==> config.mk <==
export PLATFORM = ihp-sg13g2
export DESIGN_NAME = tile_config_loader
export DESIGN_NICKNAME = d
export VERILOG_FILES = /design/src/rtl/tile_config_pkg.sv /design/src/rtl/word_serializer.sv /design/src/rtl/tile_config_loader.sv
export SDC_FILE = /design/constraint.sdc
export NUM_CORES = 1
export LEC_CHECK = 0
export ABC_AREA = 1
export BUFFER_PORTS_ARGS = -buffer_cell sg13g2_buf_2
export CAP_MARGIN = 40
export CORE_MARGIN = 22
export CORE_UTILIZATION = 60
export DETAILED_ROUTE_END_ITERATION = 8
export PLACE_DENSITY = 0.94
export SETUP_SLACK_MARGIN = 0.05
export SKIP_LAST_GASP = 1
export SLEW_MARGIN = 20
export SYNTH_ARGS = -nofsm -noshare
export SYNTH_HDL_FRONTEND = slang
export SYNTH_SLANG_ARGS = --single-unit
export TNS_END_PERCENT = 20
==> constraint.sdc <==
create_clock -name clock -period 1.6 [get_ports clock]
set_input_delay 0.32 -clock clock [delete_from_list [all_inputs] [get_ports clock]]
set_output_delay 0.32 -clock clock [all_outputs]
set_load 0.1 [all_outputs]
==> src/rtl/tile_config_pkg.sv <==
// Shared types and helpers for the tile configuration loader.
package tile_config_pkg;

    typedef enum logic [2:0] {
        IDLE   = 3'd0,
        FETCH  = 3'd1,
        SHIFT  = 3'd2,
        COMMIT = 3'd3,
        RUN    = 3'd4,
        ERROR  = 3'd5
    } state_t;

    localparam logic [7:0] CRC8_POLY             = 8'h07;
    localparam int         TILE_CONFIG_W_DEFAULT = 146;

    // One serial step of CRC-8, MSB-first feedback.
    function automatic logic [7:0] crc8_bit(input logic [7:0] crc, input logic din);
        logic fb;
        fb = crc[7] ^ din;
        return {crc[6:0], 1'b0} ^ (fb ? CRC8_POLY : 8'h00);
    endfunction

endpackage

==> src/rtl/word_serializer.sv <==
// Word buffer and bit counters driving the serial config chain LSB-first.
module word_serializer #(
    parameter int WORD_W     = 8,
    parameter int TOTAL_BITS = 146
) (
    input  logic              clock,
    input  logic              reset,
    input  logic              i_clear,
    input  logic              i_load,
    input  logic [WORD_W-1:0] i_word,
    input  logic              i_shift,
    output logic              o_cfg_data,
    output logic              o_cfg_shift,
    output logic              o_word_last,
    output logic              o_chain_last
);

    localparam int CNT_W  = $clog2(TOTAL_BITS + 1);
    localparam int WCNT_W = (WORD_W > 1) ? $clog2(WORD_W) : 1;
    localparam logic [CNT_W-1:0]  CNT_LAST  = CNT_W'(TOTAL_BITS - 1);
    localparam logic [CNT_W-1:0]  CNT_FULL  = CNT_W'(TOTAL_BITS);
    localparam logic [WCNT_W-1:0] WCNT_LAST = WCNT_W'(WORD_W - 1);

    logic [WORD_W-1:0] r_buf;
    logic [CNT_W-1:0]  r_bit_cnt;
    logic [WCNT_W-1:0] r_word_cnt;

    // Buffer load/shift and saturating chain bit counter.
    always_ff @(posedge clock) begin
        if (reset) begin
            r_buf      <= '0;
            r_bit_cnt  <= '0;
            r_word_cnt <= '0;
        end else if (i_clear) begin
            r_buf      <= '0;
            r_bit_cnt  <= '0;
            r_word_cnt <= '0;
        end else if (i_load) begin
            r_buf      <= i_word;
            r_word_cnt <= '0;
        end else if (i_shift) begin
            r_buf      <= {1'b0, r_buf[WORD_W-1:1]};
            r_word_cnt <= r_word_cnt + WCNT_W'(1);
            if (r_bit_cnt != CNT_FULL) begin
                r_bit_cnt <= r_bit_cnt + CNT_W'(1);
            end
        end
    end

    // The final partial word ends early at the chain length, dropping its upper bits.
    assign o_chain_last = (r_bit_cnt == CNT_LAST);
    assign o_word_last  = (r_word_cnt == WCNT_LAST) || o_chain_last;
    assign o_cfg_shift  = i_shift;
    assign o_cfg_data   = i_shift & r_buf[0];

endmodule

==> src/rtl/tile_config_loader.sv <==
// Streams the config bitstream into the tile chain, commits it, releases fabric reset.
// Optional trailer CRC check enabled by TILE_CONFIG_LOADER_CRC_EN.
module tile_config_loader
    import tile_config_pkg::*;
#(
    parameter int TILE_CONFIG_W = TILE_CONFIG_W_DEFAULT,
    parameter int NUM_TILES     = 4,
    parameter int WORD_W        = 8
) (
    input  logic              clock,
    input  logic              reset,
    input  logic              start,
    input  logic [WORD_W-1:0] in_data,
    input  logic              in_valid,
    output logic              in_ready,
    output logic              cfg_data,
    output logic              cfg_shift,
    output logic              cfg_commit,
    output logic              fabric_nreset,
    output logic              busy,
    output logic              done,
    output logic              error
);

    localparam int TOTAL_BITS = TILE_CONFIG_W * NUM_TILES;

    state_t r_state;
    state_t w_next_state;
    logic   w_clear;
    logic   w_load;
    logic   w_shift;
    logic   w_word_last;
    logic   w_chain_last;
    logic   w_cfg_data;
    logic   r_in_ready;
    logic   r_busy;
    logic   r_commit;
    logic   r_done;
    logic   r_nreset;

    assign w_shift = (r_state == SHIFT);

    word_serializer #(
        .WORD_W     (WORD_W),
        .TOTAL_BITS (TOTAL_BITS)
    ) u_serializer (
        .clock        (clock),
        .reset        (reset),
        .i_clear      (w_clear),
        .i_load       (w_load),
        .i_word       (in_data),
        .i_shift      (w_shift),
        .o_cfg_data   (w_cfg_data),
        .o_cfg_shift  (cfg_shift),
        .o_word_last  (w_word_last),
        .o_chain_last (w_chain_last)
    );

`ifdef TILE_CONFIG_LOADER_CRC_EN
    logic [7:0] r_crc;
    logic       r_trailer;
    logic       r_error;

    // Running CRC over shifted bits; trailer flag marks the extra FETCH.
    always_ff @(posedge clock) begin
        if (reset) begin
            r_crc     <= 8'h00;
            r_trailer <= 1'b0;
        end else if (w_clear) begin
            r_crc     <= 8'h00;
            r_trailer <= 1'b0;
        end else if (w_shift) begin
            r_crc <= crc8_bit(r_crc, w_cfg_data);
            if (w_word_last && w_chain_last) begin
                r_trailer <= 1'b1;
            end
        end
    end
`endif

    // Next-state and serializer control.
    always_comb begin
        w_next_state = r_state;
        w_clear      = 1'b0;
        w_load       = 1'b0;
        case (r_state)
            IDLE, RUN: begin
                if (start) begin
                    w_next_state = FETCH;
                    w_clear      = 1'b1;
                end else begin
                    w_next_state = r_state;
                end
            end
`ifdef TILE_CONFIG_LOADER_CRC_EN
            ERROR: begin
                if (start) begin
                    w_next_state = FETCH;
                    w_clear      = 1'b1;
                end else begin
                    w_next_state = r_state;
                end
            end
`endif
            FETCH: begin
                if (in_valid && r_in_ready) begin
`ifdef TILE_CONFIG_LOADER_CRC_EN
                    if (!r_trailer) begin
                        w_next_state = SHIFT;
                        w_load       = 1'b1;
                    end else if (in_data[7:0] == r_crc) begin
                        w_next_state = COMMIT;
                    end else begin
                        w_next_state = ERROR;
                    end
`else
                    w_next_state = SHIFT;
                    w_load       = 1'b1;
`endif
                end else begin
                    w_next_state = r_state;
                end
            end
            SHIFT: begin
                if (w_word_last) begin
`ifdef TILE_CONFIG_LOADER_CRC_EN
                    w_next_state = FETCH;
`else
                    if (w_chain_last) begin
                        w_next_state = COMMIT;
                    end else begin
                        w_next_state = FETCH;
                    end
`endif
                end else begin
                    w_next_state = r_state;
                end
            end
            COMMIT:  w_next_state = RUN;
            default: w_next_state = IDLE;
        endcase
    end

    // State register; status outputs are registered decodes of the next state.
    always_ff @(posedge clock) begin
        if (reset) begin
            r_state    <= IDLE;
            r_in_ready <= 1'b0;
            r_busy     <= 1'b0;
            r_commit   <= 1'b0;
            r_done     <= 1'b0;
            r_nreset   <= 1'b0;
        end else begin
            r_state    <= w_next_state;
            r_in_ready <= (w_next_state == FETCH);
            r_busy     <= (w_next_state == FETCH) || (w_next_state == SHIFT) ||
                          (w_next_state == COMMIT);
            r_commit   <= (w_next_state == COMMIT);
            r_done     <= (w_next_state == RUN);
            r_nreset   <= (w_next_state == RUN);
        end
    end

`ifdef TILE_CONFIG_LOADER_CRC_EN
    // Error flag follows the ERROR state.
    always_ff @(posedge clock) begin
        if (reset) begin
            r_error <= 1'b0;
        end else begin
            r_error <= (w_next_state == ERROR);
        end
    end
    assign error = r_error;
`else
    assign error = 1'b0;
`endif

    assign in_ready      = r_in_ready;
    assign cfg_data      = w_cfg_data;
    assign cfg_commit    = r_commit;
    assign fabric_nreset = r_nreset;
    assign busy          = r_busy;
    assign done          = r_done;

endmodule

==> ihp-sg13g2_excerpts/config.mk <==
# Some lines of ihp-sg13g2/config.mk
# A value set with ?= is a default, which the design's own settings replace.
export DONT_USE_CELLS += \
sg13g2_lgcp_1 \
sg13g2_sighold \
sg13g2_slgcp_1 \
sg13g2_dfrbp_2
export CORE_MARGIN ?= 17.5
export PLACE_DENSITY ?= 0.65
export MIN_ROUTING_LAYER    ?= Metal2
export MAX_ROUTING_LAYER    ?= Metal5
==> ihp-sg13g2_excerpts/tech.lef <==
# Some lines of ihp-sg13g2/lef/sg13g2_tech.lef
LAYER Metal1
  TYPE ROUTING ;
  DIRECTION HORIZONTAL ;
  PITCH 0.42 ;
  WIDTH 0.16 ;
END Metal1
LAYER Metal2
  TYPE ROUTING ;
  DIRECTION VERTICAL ;
  PITCH 0.48 ;
  WIDTH 0.20 ;
END Metal2
LAYER Metal3
  TYPE ROUTING ;
  DIRECTION HORIZONTAL ;
  PITCH 0.42 ;
  WIDTH 0.20 ;
END Metal3
LAYER Metal4
  TYPE ROUTING ;
  DIRECTION VERTICAL ;
  PITCH 0.48 ;
  WIDTH 0.20 ;
END Metal4
LAYER Metal5
  TYPE ROUTING ;
  DIRECTION HORIZONTAL ;
  PITCH 0.42 ;
  WIDTH 0.20 ;
END Metal5
# Some lines of ihp-sg13g2/lef/sg13g2_stdcell.lef
SITE CoreSite
  CLASS CORE ;
  SIZE 0.48 BY 3.78 ;
END CoreSite
==> ihp-sg13g2_excerpts/setRC.tcl <==
# Some lines of ihp-sg13g2/setRC.tcl
# Resistance in kohm and capacitance in pF, per um of wire. Final timing uses extracted values instead.
set_layer_rc -layer Metal2 -resistance 2.53519E-03 -capacitance 1.69121E-04
set_layer_rc -layer Metal3 -resistance 1.54329E-03 -capacitance 1.82832E-04
set_layer_rc -layer Metal4 -resistance 6.31424E-04 -capacitance 1.66454E-04
set_layer_rc -layer Metal5 -resistance 6.84051E-04 -capacitance 8.57431E-05
set_wire_rc -signal -resistance 2.07259E-03 -capacitance 1.73072E-04
set_wire_rc -clock -resistance 2.48603E-03 -capacitance 1.44812E-04
==> ihp-sg13g2_excerpts/cells.lib <==
/* Excerpt of the cell library that the flow read, with its values unchanged. It holds, for a
   selection of cell families, the type with the most instances after synthesis (run 1). Some cells
   of the worst setup path after synthesis (run 1) are included. Delay tables are given for some
   arcs of that path, cut to the rows and columns near its slews and loads. Other cells, attributes
   and tables are omitted. */
/* ihp-sg13g2/lib/sg13g2_stdcell_typ_1p20V_25C.lib */
library (sg13g2_stdcell_typ_1p20V_25C) {
  delay_model : table_lookup;
  capacitive_load_unit (1,pf);
  leakage_power_unit : "1pW";
  time_unit : "1ns";
  voltage_unit : "1V";
  input_threshold_pct_fall : 50;
  input_threshold_pct_rise : 50;
  nom_temperature : 25;
  nom_voltage : 1.2;
  output_threshold_pct_fall : 50;
  output_threshold_pct_rise : 50;
  slew_lower_threshold_pct_fall : 20;
  slew_lower_threshold_pct_rise : 20;
  slew_upper_threshold_pct_fall : 80;
  slew_upper_threshold_pct_rise : 80;
  operating_conditions (sg13g2_stdcell_typ_1p20V_25C) {
    process : 1;
    temperature : 25;
    voltage : 1.2;
  }
  lu_table_template (TIMING_DELAY_7x7ds1) {
    variable_1 : input_net_transition;
    variable_2 : total_output_net_capacitance;
  }
  cell (sg13g2_a21oi_1) {
    area : 9.072;
    cell_leakage_power : 114.477;
    pin (Y) {
      direction : "output";
      function : "!((A1*A2)+B1)";
    }
    pin (A1) {
      direction : "input";
      capacitance : 0.00301392;
      rise_capacitance : 0.00298592;
      fall_capacitance : 0.00304192;
    }
    pin (A2) {
      direction : "input";
      capacitance : 0.00304949;
      rise_capacitance : 0.00309582;
      fall_capacitance : 0.00300316;
    }
    pin (B1) {
      direction : "input";
      capacitance : 0.00287829;
      rise_capacitance : 0.0029488;
      fall_capacitance : 0.00280779;
    }
  }
  cell (sg13g2_dfrbpq_1) {
    area : 48.9888;
    cell_leakage_power : 510.516;
    pin (Q) {
      direction : "output";
      function : "IQ";
      timing () {
        related_pin : "CLK";
        timing_sense : non_unate;
        timing_type : rising_edge;
        cell_fall (TIMING_DELAY_7x7ds1) {
          index_1 ("0.0186, 0.0966");
          index_2 ("0.0648, 0.108, 0.18");
          values ( \
            "0.300859, 0.396453, 0.555453", \
            "0.338701, 0.434144, 0.593605" \
          );
        }
      }
    }
    pin (CLK) {
      direction : "input";
      capacitance : 0.00276968;
      rise_capacitance : 0.00296935;
      fall_capacitance : 0.00253673;
    }
    pin (D) {
      direction : "input";
      capacitance : 0.00141962;
      rise_capacitance : 0.00140953;
      fall_capacitance : 0.00142972;
    }
    pin (RESET_B) {
      direction : "input";
      capacitance : 0.00508666;
      rise_capacitance : 0.00509659;
      fall_capacitance : 0.00507838;
    }
    ff (IQ,IQN) {
      clear : "RESET_B'";
      clocked_on : "CLK";
      next_state : "D";
    }
  }
  cell (sg13g2_inv_1) {
    area : 5.4432;
    cell_leakage_power : 63.0032;
    pin (Y) {
      direction : "output";
      function : "!(A)";
      timing () {
        related_pin : "A";
        timing_sense : negative_unate;
        timing_type : combinational;
        cell_fall (TIMING_DELAY_7x7ds1) {
          index_1 ("0.174, 0.3294, 0.6408");
          index_2 ("0.001, 0.0234");
          values ( \
            "0.0504068, 0.151895", \
            "0.0639681, 0.20284", \
            "0.0825663, 0.278092" \
          );
        }
      }
    }
    pin (A) {
      direction : "input";
      capacitance : 0.00286745;
      rise_capacitance : 0.0029192;
      fall_capacitance : 0.00281571;
    }
  }
  cell (sg13g2_nand2_1) {
    area : 7.2576;
    cell_leakage_power : 81.2456;
    pin (Y) {
      direction : "output";
      function : "!(A*B)";
    }
    pin (A) {
      direction : "input";
      capacitance : 0.00288593;
      rise_capacitance : 0.00292764;
      fall_capacitance : 0.00284422;
    }
    pin (B) {
      direction : "input";
      capacitance : 0.00297812;
      rise_capacitance : 0.00309603;
      fall_capacitance : 0.0028602;
    }
  }
  cell (sg13g2_nor2_1) {
    area : 7.2576;
    cell_leakage_power : 82.9235;
    pin (Y) {
      direction : "output";
      function : "!(A+B)";
    }
    pin (A) {
      direction : "input";
      capacitance : 0.00304068;
      rise_capacitance : 0.00301218;
      fall_capacitance : 0.00306918;
    }
    pin (B) {
      direction : "input";
      capacitance : 0.00291906;
      rise_capacitance : 0.00299277;
      fall_capacitance : 0.00284534;
    }
  }
  cell (sg13g2_nor2b_1) {
    area : 9.072;
    pin (Y) {
      direction : "output";
      function : "!(A+!B_N)";
      timing () {
        related_pin : "A";
        timing_sense : negative_unate;
        timing_type : combinational;
        cell_rise (TIMING_DELAY_7x7ds1) {
          index_1 ("0.0186, 0.0966");
          index_2 ("0.039, 0.0648, 0.108, 0.18");
          values ( \
            "0.258256, 0.406608, 0.655046, 1.06863", \
            "0.293643, 0.442558, 0.691437, 1.1055" \
          );
        }
      }
    }
    pin (A) {
      direction : "input";
      capacitance : 0.00292348;
      rise_capacitance : 0.00299738;
      fall_capacitance : 0.00284958;
    }
    pin (B_N) {
      direction : "input";
      capacitance : 0.00226593;
      rise_capacitance : 0.00229613;
      fall_capacitance : 0.00223574;
    }
  }
  cell (sg13g2_nor3_2) {
    area : 16.3296;
    pin (Y) {
      direction : "output";
      function : "!(A+B+C)";
      timing () {
        related_pin : "A";
        timing_sense : negative_unate;
        timing_type : combinational;
        cell_rise (TIMING_DELAY_7x7ds1) {
          index_1 ("0.174, 0.3294, 0.6408");
          index_2 ("0.001, 0.0468");
          values ( \
            "0.109775, 0.323608", \
            "0.128533, 0.362803", \
            "0.149125, 0.428172" \
          );
        }
      }
    }
    pin (A) {
      direction : "input";
      capacitance : 0.00575969;
      rise_capacitance : 0.00569391;
      fall_capacitance : 0.00582547;
    }
    pin (B) {
      direction : "input";
      capacitance : 0.0057518;
      rise_capacitance : 0.00575015;
      fall_capacitance : 0.00575344;
    }
    pin (C) {
      direction : "input";
      capacitance : 0.00557185;
      rise_capacitance : 0.00574315;
      fall_capacitance : 0.00540054;
    }
  }
}
### Use of the excerpt's cells after synthesis (run 1)

Instances and area
* nand2_1: count 30, area of all instances 217.7 um2
* dfrbpq_1: count 27, area of all instances 1322.7 um2
* inv_1: count 23, area of all instances 125.2 um2
* a21oi_1: count 14, area of all instances 127.0 um2
* nor2_1: count 14, area of all instances 101.6 um2
* nor2b_1: count 8, area of all instances 72.6 um2
* nor3_2: count 1, area of all instances 16.3 um2
* other types (15): count 42, area of all instances 407.9 um2
* all cells: count 159, area of all instances 2391.1 um2

### Cell delays on the worst setup path before layout (run 1)

OpenSTA, ideal clock, no wires.

* path kind: register to output
* launch clock arrival: 0.0000 ns

Arc by arc
* dfrbpq_1: timing arc CLK -> Q, edge in and out rise -> fall, input slew 0.0000 ns, output load 0.1162 pF, cell delay 0.4055 ns, arrival at the output 0.4055 ns
* nor3_2: timing arc A -> Y, edge in and out fall -> rise, input slew 0.3558 ns, output load 0.0234 pF, cell delay 0.2468 ns, arrival at the output 0.6523 ns
* inv_1: timing arc A -> Y, edge in and out rise -> fall, input slew 0.2024 ns, output load 0.0057 pF, cell delay 0.0756 ns, arrival at the output 0.7279 ns
* nor2b_1: timing arc A -> Y, edge in and out fall -> rise, input slew 0.0551 ns, output load 0.1000 pF, cell delay 0.6260 ns, arrival at the output 1.3539 ns

* data arrival time: 1.3539 ns
* data required time: 1.2800 ns
* slack: -0.0739 ns

==> metrics.log, run 1 <==
[metrics] routed wirelength normalized by instance count: approximately 18 um
[metrics] number of input and output port buffers inserted: 18
[metrics] Metal3 demand-to-capacity share in global routing: 7.866%
[metrics] die span in y: 107.1 um
[metrics] count of final setup violators: 0
[metrics] IO Count: 20
[metrics] worst slew margin relative to its limit: between 90% and 100%
[metrics] number of pins with negative max-slew slack in the final report: 0
[metrics] number of max-fanout violations in the final report: 0
[metrics] critical path peak fanout: 7
[metrics] detailed-route DRC error count: 0
[metrics] Detailed Place HPWL: 3145 um
[metrics] Arrival @ worst endpoint: 1.13 ns
[metrics] portion of the post-synthesis area used by sequential elements: ~55%
[metrics] total via count in the routed design: between 1000 and 1500
[metrics] largest net degree at the start of global routing: 9
[metrics] Worst Tran Pin Value: roughly 0.23 ns
[metrics] clock skew after layout: 0.005873 ns
[metrics] commonest non-fill, non-tap cells in the layout: 30 x sg13g2_nand2_1, 27 x sg13g2_dfrbpq_1, 27 x sg13g2_tiehi
[metrics] GRT overflow: 0
[metrics] period utilisation layout: a little over 90%
[metrics] kind of critical path: register to output port
[metrics] Peak Freq: roughly 700 MHz
[metrics] data required time at the worst endpoint: roughly 1.3 ns
[metrics] total of fill cells in the finished design: around 170
[metrics] maximum clock path buffer count: 2
[metrics] global-route wire length before repair: ~6200 um
[metrics] worst-case vdd ir drop: ~2600 uV
[metrics] number of stages on the worst hold path: 2
[metrics] GRT Metal2 Usage: a little over an eighth
[metrics] switching pwr: between 150 and 200 uW
[metrics] syn_area_per_cell: around 15 sq um
[metrics] sequential cell fraction of total power: 76.6%
[metrics] Die X: ~110 um
[metrics] outcome: complete, no violations
[metrics] setup fix buffers added after clock tree synthesis: 0
[metrics] starting utilization of the core area: ~63%
[metrics] startpoint kind of the worst setup timing path: register
[metrics] instance count of the mapped netlist: 159
[metrics] Post-Route WL: between 3000 and 4000 um
[metrics] Routability Congestion: between 0.5 and 0.6
[metrics] CTS tree: built
[metrics] clock-pin slew of the registers on the worst-case setup and hold paths: around 0.070 ns
[metrics] register bit count reported by yosys: 27
[metrics] leakage power of the design: about 0.076 uW
[metrics] post-layout net count: about 220
[metrics] buffer type at the clock tree root: sg13g2_buf_2
[metrics] minimum clock period: 1.451 ns
[metrics] fraction of power spent switching nets: 16.57%
[metrics] leading cell type in the layout, fill and taps excluded: sg13g2_nand2_1
[metrics] quantity of hold-fixing buffers added after cts: 0
[metrics] core occupancy in the finished layout: 73.38%
[metrics] Inserted Clock Buffers: 5
[metrics] vias in the first global route: approximately 1100
[metrics] area inside the core boundary: ~3800 sq um
[metrics] Netlist Area Pre-Place: between 2000 and 2500 sq um
[metrics] Yosys warning count: 1
[metrics] path type of the worst min-delay path: input pin to register
[metrics] number of instances resized during post-cts repair: 0
[metrics] insertion delay of the later-clocked pin in the worst-skew pair: ~0.21 ns
[metrics] Antenna Diode Count: 0
[metrics] tap cell count: 0
[metrics] initial antenna violation count: 0
[metrics] Cell variety after synth: 22
[metrics] post-DR vias/cell: ~5.3
[metrics] overall routing resource usage: roughly 5%
[metrics] RSZ-0062 raised after global routing: no
[metrics] final hold viol count: 0
[metrics] category of the worst setup path capture point: output port
[metrics] first drt pass iteration count: 4
[metrics] Area Overhead vs Synth: 16.69%
[metrics] Int Pwr: about 1000 uW
[metrics] Gate power share: under 10%
[metrics] global route hottest layer: Metal2
[metrics] Pwr per Cell Area: 430.6 nW/um^2
[metrics] CTS H-tree depth: 2
[metrics] total negative setup slack: 0 ns
[metrics] post-detailed-route count of antenna-violating nets: 0
[metrics] Metal4 Track Usage GR: 0%
[metrics] # Max-Cap Violations: 0
[metrics] Total Die Area: 11480 sq um
[metrics] Row Count: 16
[metrics] first-iteration detailed-routing DRC count: 46
[metrics] number of clock sinks: 27
[metrics] clock network fraction of total power: ~16%
[metrics] cell depth of the worst flop-to-flop path: 6
[metrics] share of final-layout standard cells stronger than drive strength 1: 14.35%
==> worst max-delay path, stage by stage (launching register included) <==
cell and delay, ns:
sg13g2_dfrbpq_1 0.24, sg13g2_inv_2 0.05, sg13g2_nor3_2 0.20, sg13g2_buf_1 0.19
sg13g2_buf_2 0.25
==> registers in the layout, summed over array words and instances (netlist names) <==
register                 cells
busy                         1
cfg_commit                   1
in_ready                     1
r_state                      3
u_serializer.r_bit_cnt      10
u_serializer.r_buf           8
u_serializer.r_word_cnt      3
==> power groups by stage <==
stage | Sequential [uW] | Clock, uW | Combinational (uW)
2_1_floorplan | 959 | 0 | 40.6
5_1_grt | 918 | 226 | 90.6
4_1_cts | 920 | 205 | 82.1
3_3_place_gp | 940 | 0 | 79.3
6_report | 921 | 197 | 83.4
3_5_place_dp | 941 | 0 | 82.0
==> final timing paths <==
check	from	end	slack [ns]
worst min-delay path	reset	r_state[2]$_SDFF_PP0_	0.24
worst max register to register	r_state[1]$_SDFF_PP0_	u_serializer.r_buf[5]$_SDFFE_PP0P_	0.41
worst min register to register	u_serializer.r_word_cnt[2]$_SDFFE_PP0P_	u_serializer.r_word_cnt[2]$_SDFFE_PP0P_	0.32
worst max-delay path	r_state[1]$_SDFF_PP0_	cfg_shift	0.15
==> routing by layer <==
layer	vias to the layer above	share of wire [%]	wire (um)
Metal5	-	0	0
Metal4	0	2.6	98
Metal3	25	43	1665
Metal2	490	54	2068
Metal1	599	-	-
==> logic make-up after synthesis <==
group	Yosys count	synth area share [%]
flops	27	55.32
simple gates	75	26.26
buf+inv	29	7.361
compound gates	26	10.46
other cells	2	0.6071
==> final cells by class <==
cell class	count	area [sq um]	share of cell area (%)
clock buffer	5	45.36	1.625
clock inverter	1	5.443	0.1951
multi-input combinational	101	881.8	31.60
timing repair buffer	23	199.6	7.152
tie	28	203.2	7.282
inverter	24	132.5	4.746
sequential	27	1323	47.40
==> synthesized netlist by cell type <==
| cell | n | share of area, % |
|---|---|---|
| sg13g2_nand2_1 | 30 | 9.1 |
| sg13g2_dfrbpq_1 | 27 | 55 |
| sg13g2_inv_1 | 23 | 5.2 |
| sg13g2_a21oi_1 | 14 | 5.3 |
| sg13g2_nor2_1 | 14 | 4.2 |
| sg13g2_nor3_1 | 11 | 4.2 |
| sg13g2_a22oi_1 | 8 | 3.6 |
| sg13g2_nor2b_1 | 8 | 3.0 |
| sg13g2_buf_1 | 4 | 1.2 |
| sg13g2_o21ai_1 | 4 | 1.5 |
| sg13g2_nand3_1 | 3 | 1.1 |
| sg13g2_nor2_2 | 2 | 0.91 |
| sg13g2_nor2b_2 | 2 | 1.1 |
| sg13g2_and2_1 | 1 | 0.38 |
| sg13g2_and3_1 | 1 | 0.53 |
| sg13g2_buf_4 | 1 | 0.61 |
| sg13g2_inv_2 | 1 | 0.30 |
| sg13g2_nand3b_1 | 1 | 0.53 |
| sg13g2_nand4_1 | 1 | 0.46 |
| sg13g2_nor3_2 | 1 | 0.68 |
| sg13g2_tiehi | 1 | 0.30 |
| sg13g2_tielo | 1 | 0.30 |
==> stage by stage <==
step / area (sq um) / hold WS, ns / power, uW / cells / setup WS [ns]
6_report: 2791 / 0.2440 / 1202 / 209 / 0.1492
5_1_grt: 2791 / 0.2245 / 1235 / 209 / 0.08682
4_1_cts: 2791 / 0.2347 / 1207 / 209 / 0.1588
3_5_place_dp: 2740 / 0.3001 / 1023 / 203 / 0.3171
3_3_place_gp: 2740 / 0.2936 / 1019 / 203 / 0.3717
2_1_floorplan: 2584 / 0.2745 / 999.9 / 185 / 0.1069
No activity file was read; power rests on OpenSTA's default activity.
==> inputs of run 2 (changes only) <==
GPL_TIMING_DRIVEN = 0   (was default)
PLACE_DENSITY = 0.86   (was 0.94)
==> run 2 against run 1 <==
Net effect: register-to-register slack got worse by 0.17 ns; cell count rose by 1.9%; non-clock buffer count rose by 4; critical path depth did not move; largest power group unchanged; highest routed layer unchanged.
==> metrics.log, run 2 (synthesis gave the netlist of run 1 again) <==
[metrics] number of input and output port buffers inserted: 18
[metrics] total placed instance area: approximately 2800 sq um
[metrics] worst reg2reg startpoint: r_state[0]$_SDFF_PP0_
[metrics] period utilisation layout: between 80% and 90%
[metrics] flip-flop count of the largest register, all copies and words added: 10
[metrics] final hold viol count: 0
[metrics] final non-filler cell area: about 2800 sq um
[metrics] category of the worst setup path capture point: output port
[metrics] total via count in the routed design: about 1100
[metrics] GRT overflow: 0
[metrics] minimum clock period: between 1 and 1.5 ns
[metrics] commonest non-fill, non-tap cells in the layout: 30 x sg13g2_nand2_1, 27 x sg13g2_dfrbpq_1, 27 x sg13g2_tiehi
[metrics] worst slew margin relative to its limit: approximately nine tenths
[metrics] insertion delay of the later-clocked pin in the worst-skew pair: about 0.20 ns
[metrics] post-DR vias/cell: 5.146
[metrics] count of final setup violators: 0
[metrics] buffer type at the clock tree root: sg13g2_buf_2
[metrics] Regs by FF count: u_serializer.r_bit_cnt (10), u_serializer.r_buf (8)
[metrics] starting utilization of the core area: between 60 and 70%
[metrics] Inst Count DP: just over 200
[metrics] leakage power of the design: roughly 0.071 uW
[metrics] # Max-Cap Violations: 0
[metrics] worst-case vdd ir drop: between 2000 and 3000 uV
[metrics] path type of the worst min-delay path: input pin to register
[metrics] die span in y: between 100 and 150 um
[metrics] switching pwr: ~200 uW
[metrics] area inside the core boundary: between 3000 and 4000 sq um
[metrics] register with the most flip-flops: u_serializer.r_bit_cnt
[metrics] Post-Route WL: 3968 um
[metrics] Pwr per Cell Area: 425.8 nW/um^2
[metrics] CTS H-tree depth: 2
[metrics] cell depth of the worst flop-to-flop path: 9
[metrics] Antenna Diode Count: 0
[metrics] clock skew after layout: 0.005590 ns
[metrics] data required time at the worst endpoint: approximately 1.3 ns
[metrics] leading cell type in the layout, fill and taps excluded: sg13g2_nand2_1
[metrics] core occupancy in the finished layout: 74.33%
[metrics] post-detailed-route count of antenna-violating nets: 0
[metrics] kind of critical path: register to output port
[metrics] Area Overhead vs Synth: 18.21%
[metrics] first drt pass iteration count: 4
[metrics] clock network fraction of total power: between 10% and 20%
[metrics] number of stages on the worst hold path: 2
[metrics] Routability Congestion: just over 0.5
[metrics] post-layout net count: between 200 and 250
[metrics] quantity of hold-fixing buffers added after cts: 0
[metrics] RSZ-0062 raised after global routing: no
[metrics] number of instances resized during post-cts repair: 0
[metrics] Gate power share: under 10%
[metrics] Inserted Clock Buffers: 5
[metrics] critical path peak fanout: 7
[metrics] share of final-layout standard cells stronger than drive strength 1: 14.55%
[metrics] final non-filler cell total: around 210
[metrics] maximum clock path buffer count: 2
[metrics] tap cell count: 0
[metrics] fraction of power spent switching nets: ~17%
[metrics] Die X: around 110 um
[metrics] first element of the critical path: r_state[1]$_SDFF_PP0_
[metrics] number of clock sinks: 27
[metrics] CTS tree: built
[metrics] Int Pwr: about 1000 uW
[metrics] routed wirelength normalized by instance count: roughly 19 um
[metrics] Peak Freq: about 710 MHz
[metrics] vias in the first global route: 1129
[metrics] startpoint kind of the worst setup timing path: register
[metrics] detailed-route DRC error count: 0
[metrics] Detailed Place HPWL: ~3300 um
[metrics] outcome: complete, no violations
[metrics] total negative setup slack: 0 ns
[metrics] number of max-fanout violations in the final report: 0
[metrics] IO Count: 20
[metrics] Row Count: 16
[metrics] Worst Tran Pin Value: 0.2512 ns
[metrics] initial antenna violation count: 0
[metrics] Arrival @ worst endpoint: 1.09 ns
[metrics] number of pins with negative max-slew slack in the final report: 0
[metrics] overall routing resource usage: under 10%
[metrics] global-route wire length before repair: between 6000 and 7000 um
[metrics] sequential cell fraction of total power: roughly three quarters
[metrics] launch point of the worst hold path: reset
[metrics] largest net degree at the start of global routing: 9
[metrics] Total Die Area: 11480 sq um
[metrics] first-iteration detailed-routing DRC count: 58
[metrics] final worst hold slack: 0.2377 ns
[metrics] clock-pin slew of the registers on the worst-case setup and hold paths: about 0.070 ns
[metrics] setup fix buffers added after clock tree synthesis: 0
run 2: per-layer routing:
layer   global-route usage (%)  up-vias  routed length [um]
Metal5                       0        -                   0
Metal4                       0        0                  87
Metal3                   7.637       12                1704
Metal2                   14.89      474                2177
Metal1                       -      610                   -
run 2: power groups by stage:
stage               logic, uW  clock network, uW  registers, uW
floorplan                40.6                  0            959
global placement         80.3                  0            940
detailed placement       84.8                  0            941
CTS                      85.0                205            920
global route             93.7                227            918
finish                   86.2                196            921
run 2: area by class of cell:
cell class	instances	area, sq um
plain buffers	5	43.55
clock buffers	5	45.36
clock inverters	1	5.443
fillers	183	976.1
inverters	24	132.5
multi-input cells	101	881.8
flip-flops and latches	27	1323
tie cells	28	203.2
repair buffers	22	192.3
run 2: critical path, stage by stage, from the launching register on:
cell and delay [ns]:
sg13g2_dfrbpq_1 0.24, sg13g2_inv_2 0.05, sg13g2_nor3_2 0.20, sg13g2_buf_1 0.16
sg13g2_buf_2 0.23
run 2: path summary, 6_finish.rpt:
kind                                                                to  slack (ns)
worst max-delay path                                         cfg_shift        0.19
worst min-delay path                             r_state[2]$_SDFF_PP0_        0.24
worst max register to register                         busy$_SDFF_PP0_        0.24
worst min register to register  u_serializer.r_bit_cnt[2]$_SDFFE_PP0P_        0.32
run 2: per-stage QoR:
step | power, uW | worst slack [ns]
3_5_place_dp | 1026 | 0.2096
3_3_place_gp | 1020 | 0.2923
5_1_grt | 1239 | 0.09331
4_1_cts | 1210 | 0.1726
2_1_floorplan | 999.9 | 0.1069
6_report | 1204 | 0.1911
==> inputs of run 3 (changes only) <==
CORE_UTILIZATION = 47   (was 60)
PLACE_DENSITY = 0.69   (was 0.86)
==> run 3 against run 2 <==
Net effect: register-to-register slack improved by 0.05 ns; non-clock buffer count unchanged; sequential share of layout area decreased by 0.45 points; power increased by 5.5%; count of clock-buffer cells in the layout unchanged; clock power increased by 31%; final area increased by 0.96%; combinational power about the same; routed wire length decreased by 0.35%; setup slack improved by 0.0038 ns; critical path depth unchanged.
==> metrics.log, run 3 (synthesis gave the netlist of run 1 again) <==
[metrics] outcome: complete, no violations
[metrics] detailed-route DRC error count: 0
[metrics] critical path, cell by cell: inv_2 > nor3_2 > buf_1 > buf_2
[metrics] worst-case vdd ir drop: around 3200 uV
[metrics] number of input and output port buffers inserted: 18
[metrics] largest net degree at the start of global routing: 9
[metrics] final hold viol count: 0
[metrics] flip-flop count of the largest register, all copies and words added: 10
[metrics] clock-pin slew of the registers on the worst-case setup and hold paths: roughly 0.05 ns
[metrics] post-DR vias/cell: about 5.1
[metrics] Routability Congestion: 0.5126
[metrics] slowest cell on the critical path: sg13g2_buf_2
[metrics] maximum clock path buffer count: 2
[metrics] routed wirelength normalized by instance count: roughly 19 um
[metrics] tap cell count: 0
[metrics] end of the worst hold path: r_state[2]$_SDFF_PP0_
[metrics] leakage power of the design: 0.1317 uW
[metrics] number of clock sinks: 27
[metrics] Inserted Clock Buffers: 5
[metrics] vias in the first global route: approximately 1100
[metrics] kind of critical path: register to output port
[metrics] Reg-to-Reg End: busy$_SDFF_PP0_
[metrics] Total Die Area: roughly 13000 sq um
[metrics] starting utilization of the core area: between 40% and 50%
[metrics] area inside the core boundary: roughly 4800 sq um
[metrics] number of stages on the worst hold path: 2
[metrics] post-layout net count: ~230
[metrics] die span in y: between 100 and 150 um
[metrics] setup fix buffers added after clock tree synthesis: 0
[metrics] register with the most flip-flops: u_serializer.r_bit_cnt
[metrics] global route hottest layer: Metal2
[metrics] critical path peak fanout: 7
[metrics] Regs by FF count: u_serializer.r_bit_cnt (10), u_serializer.r_buf (8)
[metrics] clock skew after layout: about 0.0027 ns
[metrics] Antenna Diode Count: 0
[metrics] buffer type at the clock tree root: sg13g2_buf_4
[metrics] Row Count: 18
[metrics] Pwr per Cell Area: about 440 nW/um^2
[metrics] first-iteration detailed-routing DRC count: 45
[metrics] total negative setup slack: 0 ns
[metrics] path type of the worst min-delay path: input pin to register
[metrics] setup slack on the worst flop-to-flop path: a little under 0.3 ns
[metrics] commonest non-fill, non-tap cells in the layout: 30 x sg13g2_nand2_1, 27 x sg13g2_dfrbpq_1, 27 x sg13g2_tiehi
[metrics] Metal3 demand-to-capacity share in global routing: under 10%
[metrics] IO Count: 20
[metrics] total via count in the routed design: around 1100
[metrics] period utilisation layout: between 80% and 90%
[metrics] Peak Freq: 711.7 MHz
[metrics] insertion delay of the later-clocked pin in the worst-skew pair: approximately 0.19 ns
[metrics] worst reg2reg startpoint: r_state[0]$_SDFF_PP0_
[metrics] Inst Count DP: just over 200
[metrics] number of pins with negative max-slew slack in the final report: 0
[metrics] final non-filler cell total: 213
[metrics] startpoint kind of the worst setup timing path: register
[metrics] CTS tree: built
[metrics] post-detailed-route count of antenna-violating nets: 0
[metrics] # Max-Cap Violations: 0
[metrics] Arrival @ worst endpoint: 1.09 ns
[metrics] first drt pass iteration count: 4
[metrics] Area Overhead vs Synth: 19.35%
[metrics] GRT Metal2 Usage: a little under an eighth
[metrics] data required time at the worst endpoint: ~1.3 ns
[metrics] delay of the slowest critical-path stage: approximately 0.24 ns
[metrics] worst slew margin relative to its limit: 88.89%
[metrics] core occupancy in the finished layout: around 59%
[metrics] launch point of the worst hold path: reset
[metrics] Die X: roughly 120 um
[metrics] Setup WS post-layout: about 0.2 ns
[metrics] Worst Tran Pin Value: approximately 0.28 ns
[metrics] number of max-fanout violations in the final report: 0
[metrics] global-route wire length before repair: between 6000 and 7000 um
[metrics] GRT overflow: 0
[metrics] initial antenna violation count: 0
[metrics] leading cell type in the layout, fill and taps excluded: sg13g2_nand2_1
[metrics] quantity of hold-fixing buffers added after cts: 0
[metrics] number of instances resized during post-cts repair: 0
[metrics] overall routing resource usage: under 10%
[metrics] Detailed Place HPWL: roughly 3200 um
[metrics] cell depth of the worst flop-to-flop path: 9
[metrics] Post-Route WL: between 3000 and 4000 um
[metrics] RSZ-0062 raised after global routing: no
[metrics] count of final setup violators: 0
[metrics] Metal4 Track Usage GR: 0%
[metrics] worst slack, placed: approximately 0.18 ns
[metrics] category of the worst setup path capture point: output port
[metrics] minimum clock period: about 1.4 ns
[metrics] CTS H-tree depth: 2
[metrics] share of final-layout standard cells stronger than drive strength 1: 14.55%
## run 3: changes by cell type in the layout (fill, tap and decap cells not counted)
cell,change
sg13g2_buf_2,-5
sg13g2_buf_4,+5
## run 3: worst max-delay path, delay by kind of cell, from the launching register on
| kind | cells | cell delay, ns |
|---|---|---|
| flops | 1 | 0.22 |
| simple gates | 1 | 0.21 |
| buf+inv | 3 | 0.46 |
## run 3: layout make-up
type,count,area (sq um)
fillers,277,1980
clock buffers,5,72.58
flip-flops and latches,27,1323
tie cells,28,203.2
repair buffers,22,192.3
inverters,24,132.5
multi-input cells,101,881.8
plain buffers,5,43.55
clock inverters,1,5.443
## run 3: how the worst max path moves through the flow
stage                                      from                                endpoint  cells past startpoint
after floorplan           r_state[2]$_SDFF_PP0_      u_serializer.r_buf[0]$_SDFFE_PP0P_                      4
after global placement                    start  u_serializer.r_bit_cnt[6]$_SDFFE_PP0P_                      7
after detailed placement                  start  u_serializer.r_bit_cnt[6]$_SDFFE_PP0P_                      8
after CTS                 r_state[1]$_SDFF_PP0_                               cfg_shift                      4
after global routing      r_state[1]$_SDFF_PP0_                               cfg_shift                      4
final                     r_state[1]$_SDFF_PP0_                               cfg_shift                      4
## run 3: metrics by stage
step / hold slack [ns] / area, sq um / total power (uW)
floorplan: 0.2745 / 2584 / 999.9
global placement: 0.2914 / 2747 / 1021
detailed placement: 0.2974 / 2776 / 1025
CTS: 0.2460 / 2854 / 1277
global route: 0.2477 / 2854 / 1310
finish: 0.2529 / 2854 / 1269
## run 3: where the power goes
part           internal [uW]  total [uW]  switching (uW)
Clock                    117         256             138
Sequential               923         927            4.09
Combinational           23.0        86.0            63.0
## run 3: metal layers
metal	vias to the layer above	routed length, um	part of all wire (%)
Metal1	607	-	-
Metal2	465	2204	56
Metal3	24	1670	42
Metal4	0	79	2.0
Metal5	-	0	0
